==> src/rtl/cordic_sincos_iter.sv <==
// cordic_sincos_iter: iterative rotation-mode CORDIC that produces cos(theta)
// and sin(theta) together, one micro-rotation per clock.
//
// The angle input uses 16-bit binary angle units (0x4000 = +90 deg). Angles
// beyond +/-90 deg are folded into the convergence range by a 180 deg
// pre-rotation, and the result is negated on the way out.
//
// x/y carry two guard bits above the DW-bit output format, so intermediate
// growth can be absorbed before the final saturation.
//
// Optional build macro: CORDIC_VECTOR_EN
//   When defined, the ports mode, x_in and y_in are added. mode=1 at start
//   runs vectoring mode: cos_out returns the gain-scaled magnitude and
//   sin_out returns the accumulated angle. Without the macro the block is
//   rotation-only.
module cordic_sincos_iter #(
  parameter int DW     = 16,
  parameter int ITER   = 16,
  parameter int X_INIT = 9949
) (
  input  logic          clk,
  input  logic          rst_n,
  input  logic          start,
  input  logic [15:0]   theta,
`ifdef CORDIC_VECTOR_EN
  input  logic          mode,
  input  logic [DW-1:0] x_in,
  input  logic [DW-1:0] y_in,
`endif
  output logic          busy,
  output logic          done,
  output logic [DW-1:0] cos_out,
  output logic [DW-1:0] sin_out
);

  typedef enum logic [1:0] {
    ST_IDLE = 2'd0,
    ST_ROT  = 2'd1,
    ST_OUT  = 2'd2
  } state_t;

  localparam logic [3:0]           ITER_LAST = 4'(ITER - 1);
  localparam logic signed [DW+1:0] X0        = X_INIT[DW+1:0];

  // arctan(2^-i) in binary angle units; entries past ITER-1 are never used
  function automatic logic [15:0] atan_lut(input logic [3:0] idx);
    logic [15:0] a;
    case (idx)
      4'd0:    a = 16'd8192;
      4'd1:    a = 16'd4836;
      4'd2:    a = 16'd2555;
      4'd3:    a = 16'd1297;
      4'd4:    a = 16'd651;
      4'd5:    a = 16'd326;
      4'd6:    a = 16'd163;
      4'd7:    a = 16'd81;
      4'd8:    a = 16'd41;
      4'd9:    a = 16'd20;
      4'd10:   a = 16'd10;
      4'd11:   a = 16'd5;
      4'd12:   a = 16'd3;
      4'd13:   a = 16'd1;
      4'd14:   a = 16'd1;
      4'd15:   a = 16'd0;
      default: a = 16'd0;
    endcase
    return a;
  endfunction

  // Clamp a guard-extended value into the signed DW-bit output range.
  // The value fits when its top three bits all agree.
  function automatic logic [DW-1:0] sat_dw(input logic signed [DW+1:0] v);
    logic [DW-1:0] r;
    if ((v[DW+1:DW-1] == 3'b000) || (v[DW+1:DW-1] == 3'b111)) begin
      r = v[DW-1:0];
    end else if (v[DW+1]) begin
      r = {1'b1, {(DW-1){1'b0}}};
    end else begin
      r = {1'b0, {(DW-1){1'b1}}};
    end
    return r;
  endfunction

`ifdef CORDIC_VECTOR_EN
  localparam int ZSH = (DW < 16) ? (16 - DW) : 0;

  // Angle output for vectoring: keep the top DW bits when DW < 16,
  // otherwise sign-extend the 16-bit angle.
  function automatic logic [DW-1:0] z_to_dw(input logic [15:0] z);
    logic signed [39:0] ext;
    logic signed [39:0] shf;
    ext = {{24{z[15]}}, z};
    shf = ext >>> ZSH;
    return shf[DW-1:0];
  endfunction
`endif

  state_t               state_q, state_d;
  logic [3:0]           iter_q, iter_d;
  logic signed [DW+1:0] x_q, x_d;
  logic signed [DW+1:0] y_q, y_d;
  logic [15:0]          z_q, z_d;
  logic                 neg_q, neg_d;
  logic                 busy_q, busy_d;
  logic                 done_q, done_d;
  logic [DW-1:0]        cos_q, cos_d;
  logic [DW-1:0]        sin_q, sin_d;

  logic signed [DW+1:0] x_sh_s, y_sh_s;
  logic signed [DW+1:0] x_fin_s, y_fin_s;
  logic                 dir_s;
  logic                 quad_s;
  logic                 vec_s;

`ifdef CORDIC_VECTOR_EN
  logic                 vec_q, vec_d;
  logic signed [DW+1:0] x_ext_s, y_ext_s;
  assign x_ext_s = {{2{x_in[DW-1]}}, x_in};
  assign y_ext_s = {{2{y_in[DW-1]}}, y_in};
  assign vec_s   = vec_q;
`else
  assign vec_s   = 1'b0;
`endif

  // Shifted operands, rotation direction, quadrant fold and final sign fix-up
  always_comb begin
    x_sh_s  = x_q >>> iter_q;
    y_sh_s  = y_q >>> iter_q;
    quad_s  = theta[15] ^ theta[14];
    if (vec_s) begin
      dir_s = ~y_q[DW+1];
    end else begin
      dir_s = z_q[15];
    end
    if (neg_q) begin
      x_fin_s = -x_q;
      y_fin_s = -y_q;
    end else begin
      x_fin_s = x_q;
      y_fin_s = y_q;
    end
  end

  // Next-state logic for the controller and the x/y/z datapath
  always_comb begin
    state_d = state_q;
    iter_d  = iter_q;
    x_d     = x_q;
    y_d     = y_q;
    z_d     = z_q;
    neg_d   = neg_q;
    busy_d  = busy_q;
    done_d  = 1'b0;
    cos_d   = cos_q;
    sin_d   = sin_q;
`ifdef CORDIC_VECTOR_EN
    vec_d   = vec_q;
`endif
    case (state_q)
      ST_IDLE: begin
        if (start) begin
          state_d = ST_ROT;
          busy_d  = 1'b1;
          iter_d  = 4'd0;
          x_d     = X0;
          y_d     = {(DW+2){1'b0}};
          neg_d   = quad_s;
          if (quad_s) begin
            z_d = {~theta[15], theta[14:0]};
          end else begin
            z_d = theta;
          end
`ifdef CORDIC_VECTOR_EN
          vec_d = mode;
          if (mode) begin
            neg_d = 1'b0;
            if (x_in[DW-1]) begin
              // left half-plane: rotate by 180 deg so x starts positive
              x_d = -x_ext_s;
              y_d = -y_ext_s;
              z_d = 16'h8000;
            end else begin
              x_d = x_ext_s;
              y_d = y_ext_s;
              z_d = 16'h0000;
            end
          end else begin
            vec_d = 1'b0;
          end
`endif
        end else begin
          state_d = ST_IDLE;
        end
      end
      ST_ROT: begin
        if (dir_s) begin
          x_d = x_q + y_sh_s;
          y_d = y_q - x_sh_s;
          z_d = z_q + atan_lut(iter_q);
        end else begin
          x_d = x_q - y_sh_s;
          y_d = y_q + x_sh_s;
          z_d = z_q - atan_lut(iter_q);
        end
        if (iter_q == ITER_LAST) begin
          state_d = ST_OUT;
          iter_d  = 4'd0;
        end else begin
          iter_d  = iter_q + 4'd1;
        end
      end
      ST_OUT: begin
        cos_d   = sat_dw(x_fin_s);
`ifdef CORDIC_VECTOR_EN
        if (vec_q) begin
          sin_d = z_to_dw(z_q);
        end else begin
          sin_d = sat_dw(y_fin_s);
        end
`else
        sin_d   = sat_dw(y_fin_s);
`endif
        done_d  = 1'b1;
        busy_d  = 1'b0;
        state_d = ST_IDLE;
      end
      default: begin
        state_d = ST_IDLE;
        busy_d  = 1'b0;
      end
    endcase
  end

  // State, datapath and output registers; reset aborts any computation
  always_ff @(posedge clk or negedge rst_n) begin
    if (!rst_n) begin
      state_q <= ST_IDLE;
      iter_q  <= 4'd0;
      x_q     <= {(DW+2){1'b0}};
      y_q     <= {(DW+2){1'b0}};
      z_q     <= 16'h0000;
      neg_q   <= 1'b0;
      busy_q  <= 1'b0;
      done_q  <= 1'b0;
      cos_q   <= {DW{1'b0}};
      sin_q   <= {DW{1'b0}};
`ifdef CORDIC_VECTOR_EN
      vec_q   <= 1'b0;
`endif
    end else begin
      state_q <= state_d;
      iter_q  <= iter_d;
      x_q     <= x_d;
      y_q     <= y_d;
      z_q     <= z_d;
      neg_q   <= neg_d;
      busy_q  <= busy_d;
      done_q  <= done_d;
      cos_q   <= cos_d;
      sin_q   <= sin_d;
`ifdef CORDIC_VECTOR_EN
      vec_q   <= vec_d;
`endif
    end
  end

  assign busy    = busy_q;
  assign done    = done_q;
  assign cos_out = cos_q;
  assign sin_out = sin_q;

endmodule

==> config.mk <==
export PLATFORM = asap7
export DESIGN_NAME = cordic_sincos_iter
export DESIGN_NICKNAME = d
export VERILOG_FILES = /design/src/rtl/cordic_sincos_iter.sv
export SDC_FILE = /design/constraint.sdc
export NUM_CORES = 1
export LEC_CHECK = 0
export BUFFER_PORTS_ARGS = -buffer_cell BUFx2_ASAP7_75t_R
export CORE_MARGIN = 0.75
export CORE_UTILIZATION = 30
export CORNER = BC
export CTS_CLUSTER_SIZE = 24
export DETAILED_ROUTE_END_ITERATION = 7
export PLACE_DENSITY_LB_ADDON = 0.05
export SETUP_SLACK_MARGIN = 10.0
export SLEW_MARGIN = 20
export SYNTH_ARGS = -nofsm -noshare
export SYNTH_HDL_FRONTEND = slang
export SYNTH_SLANG_ARGS = --single-unit
==> constraint.sdc <==
# times in ps, capacitances in fF
create_clock -name clk -period 700 [get_ports clk]
set_input_delay 35 -clock clk [delete_from_list [all_inputs] [get_ports clk]]
set_output_delay 35 -clock clk [all_outputs]
set_load 1 [all_outputs]
Word level (Yosys, flattened, before mapping)
Memories as Yosys holds them, arrays and structs flattened.
Index checks and enable logic that the tools add are counted.
Cells by class
  bitwise gates (word level): 3
  $add $sub $neg: 9
  muxes and demuxes: 29
  eq/ne operators: 7
  shift-type cells: 2
  reductions and logical operators: 9
Operators with widths (number)
  16-bit 2-to-1 mux: 11
  18-bit 2-to-1 mux: 6
  18-bit one-hot mux with 2 select lines: 2
  18-bit adder: 2
  18-bit negator: 2
  18-bit by 4-bit >>> shifter with 18-bit output: 2
  18-bit subtractor: 2
  16-bit one-hot mux with 2 select lines: 1
  16-bit adder: 1
  16-bit subtractor: 1
  4-bit 2-to-1 mux: 2
  4-bit one-hot mux with 2 select lines: 1
  3-bit equality test, second input constant: 2
  3-bit logical NOT: 2
  2-bit AND reduction: 3
  4-bit by 1-bit adder with 4-bit output, second input constant: 1
  4-bit equality test, second input constant: 1
  2-bit != test, second input constant: 2
  2-bit one-hot mux with 2 select lines: 1
  1-bit 2-to-1 mux: 3
  2-bit by 1-bit equality test with 1-bit output, second input constant: 1
  2-bit equality test, second input constant: 1
  2-bit logical NOT: 1
  1-bit logical OR: 2
  other kinds (5): 6
Word-level totals
  output and inout bits: 34
  flip-flop bits (word level): 93
  word-level logic and storage cells: 71
  memories kept: 2
  input bits: 19
  ROM bits: 448
Memory list
  (name not given): words 16, bits a word 14, rd ports 1, clocked after Yosys merged registers in 0, wr ports 0, line 48  | case (idx)
  (name not given): words 16, bits a word 14, rd ports 1, clocked after Yosys merged registers in 0, wr ports 0, line 48

Longest topological paths before layout
Gate-level depths: netlist of the first run.
An unclocked memory read counts as a cell.
  depth after elaboration: 6
  gate-level depth with buffers: 23
  depth with buffers taken out: 20

Worst setup path after synthesis of the first run
No wires, ideal clock.
  path type: reg-to-reg
  start: register iter_q[3]
  end: register z_q[13]
  required time: 685.1 ps
  path slack: 157.1 ps
  arrival: 528.0 ps
  setup time: 14.9 ps
  path buffers: 4
  cell stages (with the launch flop): 24
  clock period less this slack: 542.9 ps
  cells stage by stage: DFFASRHQNx1 > INVx1 > BUFx2 > BUFx2 > BUFx2 > BUFx2 > AND2x2 > OA222x2 > NOR2x1 > FAx1 > MAJx2 > AOI21x1 > FAx1 > MAJx2 > MAJx2 > MAJx2 > OA221x2 > AO221x1 > MAJx2 > MAJx2 > OR2x2 > AO21x1 > NAND2x1 > AO221x1
Between the ends
  word-level cells in the longest chain between the ends: 6
  elaborated cells between the ends (all ways): 10
  those cells by class: add/sub: 2; mux: 6; memory: 2
RTL lines
  start, declared: line 99  | logic [3:0] iter_q, iter_d;
  start signal, assigned: line 252  | iter_q <= iter_d;
  memory 16 x 14 bit
  16-bit 2-to-1 mux: line 196  | if (dir_s) begin
  16-bit 2-to-1 mux: line 159  | case (state_q)
  16-bit subtractor or 16-bit adder (tied branches): line 203, 199
  16-bit 2-to-1 mux *: line 196
  16-bit one-hot mux with 2 select lines *: line 159
  end signal, assigned: line 255  | z_q <= z_d;
  end, declared: line 102  | logic [15:0] z_q, z_d;
Every way passes the cells marked *; elsewhere a longest branch is shown, timed or not. The select of a mux whose other input is x is not followed.
A chain may end at the register's enable or synchronous reset.

Worst setup path after layout of the first run
  start: register iter_q[0]
  end: register x_q[13]
Between the ends
  word-level cells in the longest chain between the ends: 4
  elaborated cells between the ends (all ways): 5
  those cells by class: add/sub: 2; shift: 1; mux: 2
RTL lines
  18-bit by 4-bit >>> shifter with 18-bit output *: line 128  | y_sh_s = y_q >>> iter_q;
  18-bit subtractor or 18-bit adder (tied branches): line 201, 197
  18-bit 2-to-1 mux *: line 196
  18-bit one-hot mux with 2 select lines *: line 159
  end signal, assigned: line 239  | x_q <= {(DW+2){1'b0}};
  end, declared: line 100  | logic signed [DW+1:0] x_q, x_d;
Every way passes the cells marked *; elsewhere a longest branch is shown, timed or not.

==> run summary, run 1 <==
Of the cells placed in the final design, the portion with a size suffix greater than 1 is 38.3%. A synthesized cell averages 0.123 um^2. The tools report the area of the die as 691 um^2. The placed wire-length estimate after detailed placement is 4190 um. The core box area is 608 um^2, and the first-iteration detailed-routing DRC count is 391. The critical path is of the reg -> reg type.

The clock slew at the register clock pins of the worst setup and hold paths came out at 18 ps. The overall overflow remaining after global route is 0. The worst hold path begins at theta[3].

Along the worst path, the maximum fanout reaches 78. The count of cells along the worst register-to-register path works out to 20. The path category of the worst min-delay check was in -> reg. The number of hold-slack violations in the final timing report came out at 0. Of all cell types, the one taking the most synthesized area is DFFASRHQNx1_ASAP7_75t_R.

The run gives 0 as the final max-slew violation count. The library cell used most frequently in the layout, excluding fill and tap cells, is AO21x1_ASAP7_75t_R. The number of levels in the clock H-tree was 3; the total global-route track usage was 9.59%. Setup repair after global routing left no endpoint under its margin. Prior to clock tree synthesis, the placed netlist has a worst setup slack of 145 ps. The kind of cell with the highest combined delay along the critical path is compound AO/OA/AOI/OAI gates. The maximum clock rate came out at 1690 MHz. The first global-routing pass estimated 8130 um of wire. The total clock buffers created by CTS was 9; the final weighted congestion in routability-driven placement was 0.593. The die span in y was 26.3 um. The kind of end point of the critical path was a flop.

The worst hold path passes through 2 cells. In this run the post-CTS setup repair buffer count came out at 0. Headroom to the max-slew limit: 36.0%. Ranked by total cell area, the synthesized netlist is headed by DFFASRHQNx1_ASAP7_75t_R 19%, XNOR2x2_ASAP7_75t_R 8.0%, AO21x1_ASAP7_75t_R 7.9%. The number of sinks driven by the clock tree came out at 93. The synthesis-to-finish area growth was 4.50%. Across all setup checks in the final design, the least slack found is 110 ps. The logs give 30.3% for the starting density of the core and 53 for the I/O pin count. During placement, the flow inserted port buffers numbering 52.

Fill cells in the final layout number 3,047. The die is 26.3 um wide. The path with the worst hold slack has its endpoint at z_q[3]. In the layout the commonest cells are 167 x AO21x1_ASAP7_75t_R, 128 x OA21x2_ASAP7_75t_R, 98 x INVx1_ASAP7_75t_R.

The core occupancy in the finished layout is 31.7%, and the number of antenna repair diodes is 0. The flow ran to the end, and the final reports show no timing, DRC or antenna violations. After synthesis, the largest area contributor takes up 19.1% of total cell area. Dividing the detail-routed wire length by the instance count gives 3.25 um. The number of synthesized register bits works out to 93.

For the number of instances in the synthesized netlist, the log shows 1,499. The via count normalized by instance count works out to 8.66. Entering global routing, the biggest net connects 79 pins. The via count of the first global-routing pass was 13,023; the DRC violation count after routing was 0.

The routed wire length on M3 is 2840 um, and the cell area after technology mapping is 184 um^2. The arrival time at the worst endpoint is 622 ps, and the number of maximum-capacitance constraint violations is 0. The worst register-to-register path has a setup slack of 110 ps. The run gives 2 as the maximum clock path buffer count. The startpoint type of the worst setup path is a flop. The detail route stage leaves a number of antenna-violating nets equal to 0. For the worst setup path, the data required time is 732 ps.

In this run, post-CTS repair resized a total of 0 instances. Transition time at the pin with the least slew margin: 205 ps. TritonCTS built the clock tree. The tools report the root buffer selected by CTS as BUFx8_ASAP7_75t_R.

In this run the critical register-to-register path is launched from iter_q[0]. After routing, the total negative slack on setup checks comes to 0 ps. For the detailed-router iteration count before antenna repair, the log shows 4. The minimum clock period after layout is 590 ps. After floorplanning, the core was divided into 91 placement rows.

The total via count in the routed design came out at 15,084. The share of the cycle needed by the critical path after routing was 84.3%; the setup violation total in the final timing report was 0. The most frequent cell on the critical path was AO21x1_ASAP7_75t_R. The tools report the yosys synthesis warning count as 1.

The largest individual stage delay along the critical path comes from the cell DFFASRHQNx1_ASAP7_75t_R. The count of unique library cells instantiated by Yosys is 49. Across the routed clock network, the largest skew measured is 5.24 ps.

For this design, the CTS-stage hold fixing added 2 buffers. Traced cell by cell, the critical path runs through BUFx6f > AND2x2 > OA211x2 > AO21x1 > OR3x1 > NAND2x1 > XNOR2x2 > FAx1 > INVx1 > FAx1 > AND3x1 > AOI21x1 > AOI221x1 > AO221x1 > AO21x1 > AO21x1 > OA21x2 > XNOR2x1 > OR3x1 > OA211x2. In this design, the stage delay of the slowest critical-path cell is 49 ps. The endpoint identified for the worst register-to-register timing path is x_q[13]. The total wirelength of the detailed-routed design is 5670 um, and the sum of buffers and inverters on the critical path is 2.

The total length of routed M4 wires was 266 um. Sequential elements use 19.1% of the synthesized area. The clock network latency to the later pin of the worst-skew pair was 48 ps; the M2 wire length was 2490 um. For the net count of the finished layout, the log shows 1,580.
-- cell families (layout without fill, tap and decap cells) --
logic type               count (synthesis)  in the layout  share of synthesized area [%]
XOR/XNOR                               117            117                           10.2
buffers and inverters                  223            192                           7.85
other                                    1             93                         0.0237
adder cells (fa/ha/maj)                 35             35                           2.73
AO/OA/AOI/OAI                          592            592                           38.3
flip-flops                              93             93                           19.1
AND/OR/NAND/NOR                        438            438                           21.8
-- layout make-up --
cell class	count	area [um^2]	share of cell area [%]
tie cells	93	4.07	2.11
flip-flops and latches	93	35.3	18.3
inverters	101	4.46	2.32
clock buffers	9	1.57	0.818
repair buffers	75	5.95	3.09
well taps	182	5.31	2.76
multi-input cells	1182	134	69.8
clock inverters	7	1.43	0.742
-- cell usage after synthesis, drive strengths merged --
library cell / instances
XOR2: 22
AOI22: 12
OAI22: 6
XNOR2: 95
OR4: 18
OA222: 5
TIEHI: 1
NOR2: 53
AND2: 73
AO21: 168
OR3: 66
DFFASRHQN: 93
NAND3: 8
BUF: 122
AO31: 12
AND5: 5
AOI211: 9
AO211: 6
AO33: 1
AO221: 33
AOI221: 16
OR5: 8
OA22: 7
NOR3: 3
AO22: 8
MAJ: 29
AND3: 62
OA21: 128
FA: 6
OA221: 1
AO32: 19
NAND2: 95
AND4: 19
INV: 101
AOI21: 29
OA211: 73
OA33: 5
OR2: 28
OAI21: 37
OA31: 17
-- worst max path at each step --
stage	startpoint	endpoint	slack (ps)	cells after the start
final	iter_q[0]	x_q[13]	110	20
after global routing	iter_q[0]	x_q[13]	104	20
after CTS	iter_q[1]	x_q[17]	141	20
after detailed placement	iter_q[1]	x_q[13]	145	20
after global placement	iter_q[1]	z_q[13]	151	20
after floorplan	iter_q[3]	z_q[13]	157	23
-- stage by stage --
stage / hold WS [ps] / instance area [um^2] / instances
finish: 6.03 / 193 / 1742
global route: 1.35 / 193 / 1742
CTS: 0.892 / 193 / 1742
detailed placement: 49.2 / 189 / 1724
global placement: 48.7 / 189 / 1724
floorplan: 18.1 / 188 / 1591
-- routing by layer --
layer	part of all wire (%)	track usage, %	up-vias
M3	50	19.9	623
M5	1.3	1.61	0
M1	-	-	5472
M2	44	23.5	8926
M7	0	0	-
M4	4.7	1.25	63
M6	0	0	0
-- flip-flops by register name, summed over array words and instances, names as in the netlist --
register  cells
cos_out      16
neg_q         1
x_q          18
done          1
busy          1
sin_out      16
iter_q        4
z_q          16
state_q       2
y_q          18
Power of run 1 is left out: the tool's default activity adds up to more than one toggle a clock period on the data nets, which glitch-free logic cannot reach.
==> run 2, diff against run 1 <==
- clock period: 700 -> 500 ps (I/O delays scaled with it)
==> run 2 against run 1 <==
Critical path depth shrank 4. Wire length grew 4.4%. Die area is the same. Sequential cell count is the same. Critical path type unchanged. Maximum frequency grew 21%. Highest routed layer unchanged. Non-clock buffer count grew 127.
==> run summary, run 2 (synthesized netlist as in run 1, its figures left out) <==
The logs give 1,707 (+8.0%) for the net count of the finished layout and 0 (unchanged) for the number of maximum-capacitance constraint violations. TritonCTS built the clock tree. The run gives 198 um^2 (+4.8%) as the standard cell area after detailed placement.

Setup repair after global routing could not meet its margin everywhere. The DRC violation count after routing is 0 (unchanged). The worst setup path is captured at a flop. The number of levels in the clock H-tree is 3 (unchanged). The total wirelength of the detailed-routed design is 5920 um (+4.4%). For the setup TNS, the log shows 0 ps (unchanged). The transition time at the pin with the least slew margin was 181 ps (-24.2 ps).

For the via count of the first global-routing pass, the log shows 13,638 (+4.7%). The run finished with clean final reports. The detailed-router iteration count before antenna repair was 7 (+3); the maximum clock path buffer count was 2 (unchanged). The run gives 9 (unchanged) as the total clock buffers created by CTS. The largest registers in the layout are x_q (18), y_q (18). Share of cells above drive strength 1: 43.3% (+5.0 points). The minimum clock period after layout works out to 487 ps (-103 ps).

The via count normalized by instance count is 8.46 (-2.3%), and the starting density of the core is 30.3% (unchanged). The first element of the critical path was iter_q[0]. Total via count in the routed design: 15,813 (+4.8%). The maximum clock rate came out at 2050 MHz (+21%). The count of cells along the worst register-to-register path works out to 16 (-20%). Core box area: 608 um^2 (unchanged). Number of buffers added on ports: 52 (unchanged).

The worst hold slack is 5.21 ps (-0.814 ps), and the placed wire-length estimate after detailed placement is 4440 um (+6.0%). Worst clock skew: 4.24 ps (-1.00 ps). The headroom to the max-slew limit is 43.6% (+7.6 points).

Leaving out fill and tap cells, the most frequent cells in the layout are 166 x AO21x1_ASAP7_75t_R, 128 x OA21x2_ASAP7_75t_R, 113 x BUFx3_ASAP7_75t_R, 97 x INVx1_ASAP7_75t_R. The cell sitting at the root of the clock tree is a BUFx8_ASAP7_75t_R. The tools report the number of sinks driven by the clock tree as 93 (unchanged).

The run gives 10.0% (+0.42 points) as the total global-route track usage. The path category of the worst min-delay check is in -> async. Core occupancy in the finished layout: 33.8% (+2.2 points). The commonest non-fill, non-tap cell in the layout was AO21x1_ASAP7_75t_R. The width of the die works out to 26.3 um (unchanged). The logs give 691 um^2 (unchanged) for the area of the die and 314 (-20%) for the first-iteration detailed-routing DRC count. The die span in y is 26.3 um (unchanged), and the clock slew at the register clock pins of the worst setup and hold paths is 16 ps (about the same). The worst setup path is launched from a flop.

For the number of antenna repair diodes, the log shows 0 (unchanged). The arrival time at the worst endpoint was 528 ps (-94 ps); the final design instance area without fill was 206 um^2 (+6.8%). The synthesis-to-finish area growth was 11.6%; the final weighted congestion in routability-driven placement was 0.602 (+1.6%).

The final antenna-violating net count was 0 (unchanged); the routed length per placed instance was 3.17 um (-2.7%). The overall overflow remaining after global route was 0 (unchanged); the maximum fanout along the worst path was 11 (-86%). Type of the worst setup path: reg -> reg. The tools report the data required time at the worst endpoint as 541 ps (-191 ps).

For the final max-slew violation count, the log shows 0 (unchanged). The run gives 91 (unchanged) as the number of rows created at floorplan. The logs give 47 ps (about the same) for the clock network latency to the later pin of the worst-skew pair and 8480 um (+4.3%) for the global-route wire length before repair. The run gives 0 (unchanged) as the number of hold-slack violations in the final timing report. The startpoint of the worst-slack reg-to-reg timing path was iter_q[0].

For the setup violation total in the final timing report, the log shows 0 (unchanged). The share of the cycle needed by the critical path after routing was 97.4% (+13 points); the I/O pin count was 53 (unchanged). The run gives 55 (-30%) as the largest net degree at the start of global routing.
-- run 2: area by class of cell --
type / count / area, um^2
flip-flops and latches: 93 / 35.3
fillers: 3057 / 402
tie cells: 93 / 4.07
clock inverters: 7 / 1.41
multi-input cells: 1182 / 135
clock buffers: 9 / 1.57
inverters: 101 / 4.49
well taps: 182 / 5.31
repair buffers: 202 / 18.8
-- run 2: critical path, stage by stage, from the launching register on --
cell                     delay (ps)
DFFASRHQNx1_ASAP7_75t_R          61
INVx3_ASAP7_75t_R                21
BUFx3_ASAP7_75t_R                19
BUFx3_ASAP7_75t_R                20
OA211x2_ASAP7_75t_R              32
AO21x1_ASAP7_75t_R               25
AO221x1_ASAP7_75t_R              38
OR5x1_ASAP7_75t_R                47
OR4x1_ASAP7_75t_R                43
OA211x2_ASAP7_75t_R              28
OR3x1_ASAP7_75t_R                26
MAJx2_ASAP7_75t_R                24
MAJx2_ASAP7_75t_R                20
MAJx2_ASAP7_75t_R                19
OA21x2_ASAP7_75t_R               15
XNOR2x1_ASAP7_75t_R              14
AO32x1_ASAP7_75t_R               22
-- run 2: through the flow --
stage	setup WS, ps	std cells
floorplan	10.3	1591
global placement	13.9	1816
detailed placement	10.1	1816
CTS	10.5	1851
global route	2.05	1869
finish	13.1	1869
-- run 2: final timing paths --
check,to,slack (ps)
max,x_q[17],13
min,x_q[16],5
max reg2reg,x_q[17],13
min reg2reg,sin_out[8],49
max in group asynchronous,y_q[6],394
min in group clk,z_q[1],6
-- run 2: repair_timing --
action / CTS / global route
cloned: 2 / 3
setup buffers: 3 / 15
hold buffers: 14 / 0
gates resized for setup: 2 / 13
pin swaps: 1 / 11
endpoints found under the setup margin: 3 / 9
endpoints found under the hold margin: 12 / 0
-- run 2: layer usage --
layer | vias up | share of wire, % | routed length (um) | track usage [%]
M1 | 5727 | - | - | -
M2 | 9407 | 44 | 2600 | 24.5
M3 | 619 | 50 | 2970 | 20.9
M4 | 60 | 4.6 | 270 | 1.25
M5 | 0 | 1.3 | 74 | 1.64
M6 | 0 | 0 | 0 | 0
M7 | - | 0 | 0 | 0
Power of run 2 is left out for the same reason.
==> run 3, diff against run 2 <==
- BUFFER_PORTS_ARGS: -buffer_cell BUFx2_ASAP7_75t_R -> not set
- DONT_BUFFER_PORTS: not set -> 1
==> run 3 against run 2 <==
Register-to-register slack better by 3 ps. Cell count is 1.6% lower. Via count decreased by 0.52%. Sequential share of layout area rose by 0.17 points. Worst hold slack worse by 0.37 ps. Clock skew up 1.6 ps. Non-clock buffer count decreased by 29. Cell area shrank 0.97%. Global-route usage hardly changed. First-iteration DRC count up 23%. Critical path type unchanged. Utilization fell by 0.33 points. Critical path depth increased by 2.
==> run summary, run 3 (synthesized netlist as in run 1, its figures left out) <==
The flow ran to the end, and the final reports show no timing, DRC or antenna violations. For the worst clock skew, the log shows 5.87 ps (+1.63 ps). The share of cells above drive strength 1 is 42.8% (-0.51 points), and the synthesis-to-finish area growth is 10.6%. The final weighted congestion in routability-driven placement came out at 0.603 (about the same). The stage delay of the slowest cell on the critical path was 50 ps (-12 ps). The total via count in the routed design was 15,730 (-0.52%). The total clock buffers created by CTS is 9 (unchanged), and the width of the die is 26.3 um (unchanged).

Setup repair after global routing could not meet its margin everywhere. The largest registers in the layout are x_q (18), y_q (18). For the total wirelength of the detailed-routed design, the log shows 5960 um (+0.76%). Number of cells in the design after placement: 1,760 (-3.1%). The tightest min-delay check is of the in -> reg type. The arrival time at the worst endpoint came out at 517 ps (-11 ps). The setup TNS was 0 ps (unchanged).

The signal on the critical path passes through BUFx10 > BUFx6f > BUFx4f > BUFx12f > OA211x2 > OR3x1 > AO221x1 > OR4x1 > BUFx3 > OA31x2 > OR5x1 > OR5x1 > OR3x1 > OA21x2 > OA21x2 > AO221x1 > XOR2x2 > AO32x1. Via count normalized by instance count: 8.55 (+1.0%). TritonCTS built the clock tree.

The number of antenna repair diodes was 0 (unchanged); the first-iteration detailed-routing DRC count was 386 (+23%). The tools report the final max-slew violation count as 0 (unchanged). The largest net degree at the start of global routing was 91 (+65%); the maximum clock rate was 2070 MHz (+0.63%). The tools report the kind of end point of the critical path as a flop.

By startpoint and endpoint, the worst setup path is classified as reg -> reg. I/O pin count: 53 (unchanged). The number of buffers added on ports was 0 (-100%).

CTS placed an instance of BUFx8_ASAP7_75t_R at the clock tree root. The die span in y is 26.3 um (unchanged), and the number of levels in the clock H-tree is 3 (unchanged). The final antenna-violating net count is 0 (unchanged), and the clock slew at the register clock pins of the worst setup and hold paths is 19 ps (+3 ps).

The tools report the starting density of the core as 30.3% (unchanged). Commonest non-fill, non-tap cell in the layout: AO21x1_ASAP7_75t_R. The detailed-router iteration count before antenna repair came out at 5 (-2). The tools report the slack of the worst reg-to-reg path as 16 ps (+3 ps). The via count of the first global-routing pass is 13,439 (-1.5%), and the post-layout instance count excluding filler cells is 1,840 (-1.6%).

The setup violation total in the final timing report is 0 (unchanged), and the number of rows created at floorplan is 91 (unchanged). Transition time at the pin with the least slew margin: 210 ps (+29.0 ps). The share of the cycle needed by the critical path after routing was 96.8% (-0.61 points); the fill cell total of the finished layout was 3,086 (+0.95%). The tools report the DRC violation count after routing as 0 (unchanged). Kind of cell adding the most delay to the critical path: compound AO/OA/AOI/OAI gates. The maximum fanout along the worst path works out to 9 (-2).

The run gives 1,678 (-1.7%) as the net count of the finished layout. On the critical path, the stage with the largest delay is an instance of DFFASRHQNx1_ASAP7_75t_R. The total global-route track usage came out at 10.0% (+0.016 points).

The minimum clock period after layout was 484 ps (-3.06 ps); the placed wire-length estimate after detailed placement was 4440 um (+0.12%). The top cell types in the final layout, fill and taps aside, are 165 x AO21x1_ASAP7_75t_R, 128 x OA21x2_ASAP7_75t_R, 111 x BUFx3_ASAP7_75t_R, 97 x INVx1_ASAP7_75t_R. The maximum clock path buffer count came out at 2 (unchanged). For the headroom to the max-slew limit, the log shows 34.5% (-9.1 points). The core box area was 608 um^2 (unchanged); the global-route wire length before repair was 8500 um (+0.17%). The number of maximum-capacitance constraint violations is 0 (unchanged), and the area of the die is 691 um^2 (unchanged). The overall overflow remaining after global route came out at 0 (unchanged). The routed length per placed instance is 3.24 um (+2.3%).

The run gives 0 (unchanged) as the number of hold-slack violations in the final timing report. The data required time at the worst endpoint is 533 ps (-7 ps). Startpoint type of the worst setup path: a flop. The sum of buffers and inverters on the critical path came out at 5 (+2). The clock network latency to the later pin of the worst-skew pair is 49 ps (+2 ps), and the number of sinks driven by the clock tree is 93 (unchanged).
run 3: layout make-up:
type                       count  area (um^2)  share of cell area (%)
multi-input combinational   1182          135                    66.3
sequential                    93         35.3                    17.3
tie                           93         4.07                    2.00
clock inverter                 7         1.41                   0.694
timing repair buffer         173         16.5                    8.12
tap                          182         5.31                    2.61
clock buffer                   9         1.57                   0.773
inverter                     101         4.49                    2.20
run 3: final timing paths:
path / startpoint / to / cells after the start
min: theta[4] / z_q[4] / 4
max in group asynchronous: rst_n / y_q[7] / 3
min in group asynchronous: rst_n / z_q[12] / 3
max: iter_q[1] / y_q[16] / 18
max reg2reg: iter_q[1] / y_q[16] / 18
min reg2reg: sin_out[8] / sin_out[8] / 2
run 3: stage by stage:
| step | setup WS [ps] | hold slack (ps) | utilization [%] | area, um^2 |
|---|---|---|---|---|
| 6_report | 16.2 | 4.84 | 33.5 | 204 |
| 5_1_grt | 6.91 | 2.80 | 33.5 | 204 |
| 4_1_cts | 11.7 | 1.51 | 32.9 | 200 |
| 3_5_place_dp | 11.3 | 17.6 | 31.9 | 194 |
| 3_3_place_gp | 15.6 | 17.2 | 31.9 | 194 |
| 2_1_floorplan | 10.3 | 8.10 | - | 190 |
run 3: worst register-to-register path: stages (launching register included):
cell	delay (ps)
DFFASRHQNx1_ASAP7_75t_R	50
BUFx10_ASAP7_75t_R	25
BUFx6f_ASAP7_75t_R	20
BUFx4f_ASAP7_75t_R	20
BUFx12f_ASAP7_75t_R	17
OA211x2_ASAP7_75t_R	22
OR3x1_ASAP7_75t_R	25
AO221x1_ASAP7_75t_R	26
OR4x1_ASAP7_75t_R	31
BUFx3_ASAP7_75t_R	17
OA31x2_ASAP7_75t_R	16
OR5x1_ASAP7_75t_R	35
OR5x1_ASAP7_75t_R	34
OR3x1_ASAP7_75t_R	23
OA21x2_ASAP7_75t_R	23
OA21x2_ASAP7_75t_R	23
AO221x1_ASAP7_75t_R	24
XOR2x2_ASAP7_75t_R	24
AO32x1_ASAP7_75t_R	17
run 3: what timing repair did:
item	in CTS	in global routing
hold endpoints to repair	112	0
setup buffers	2	21
cloned	0	5
endpoints found under the setup margin	2	12
hold buffers	36	0
pin swaps	0	24
run 3: per-layer routing:
layer  GRT usage (%)  vias up  routed length, um
M4              1.50       60                319
M3              20.8      696               2970
M5              1.24        0                 74
M7                 0        -                  0
M2              24.8     9304               2600
M6                 0        0                  0
M1                 -     5670                  -
Power of run 3 is left out for the same reason.
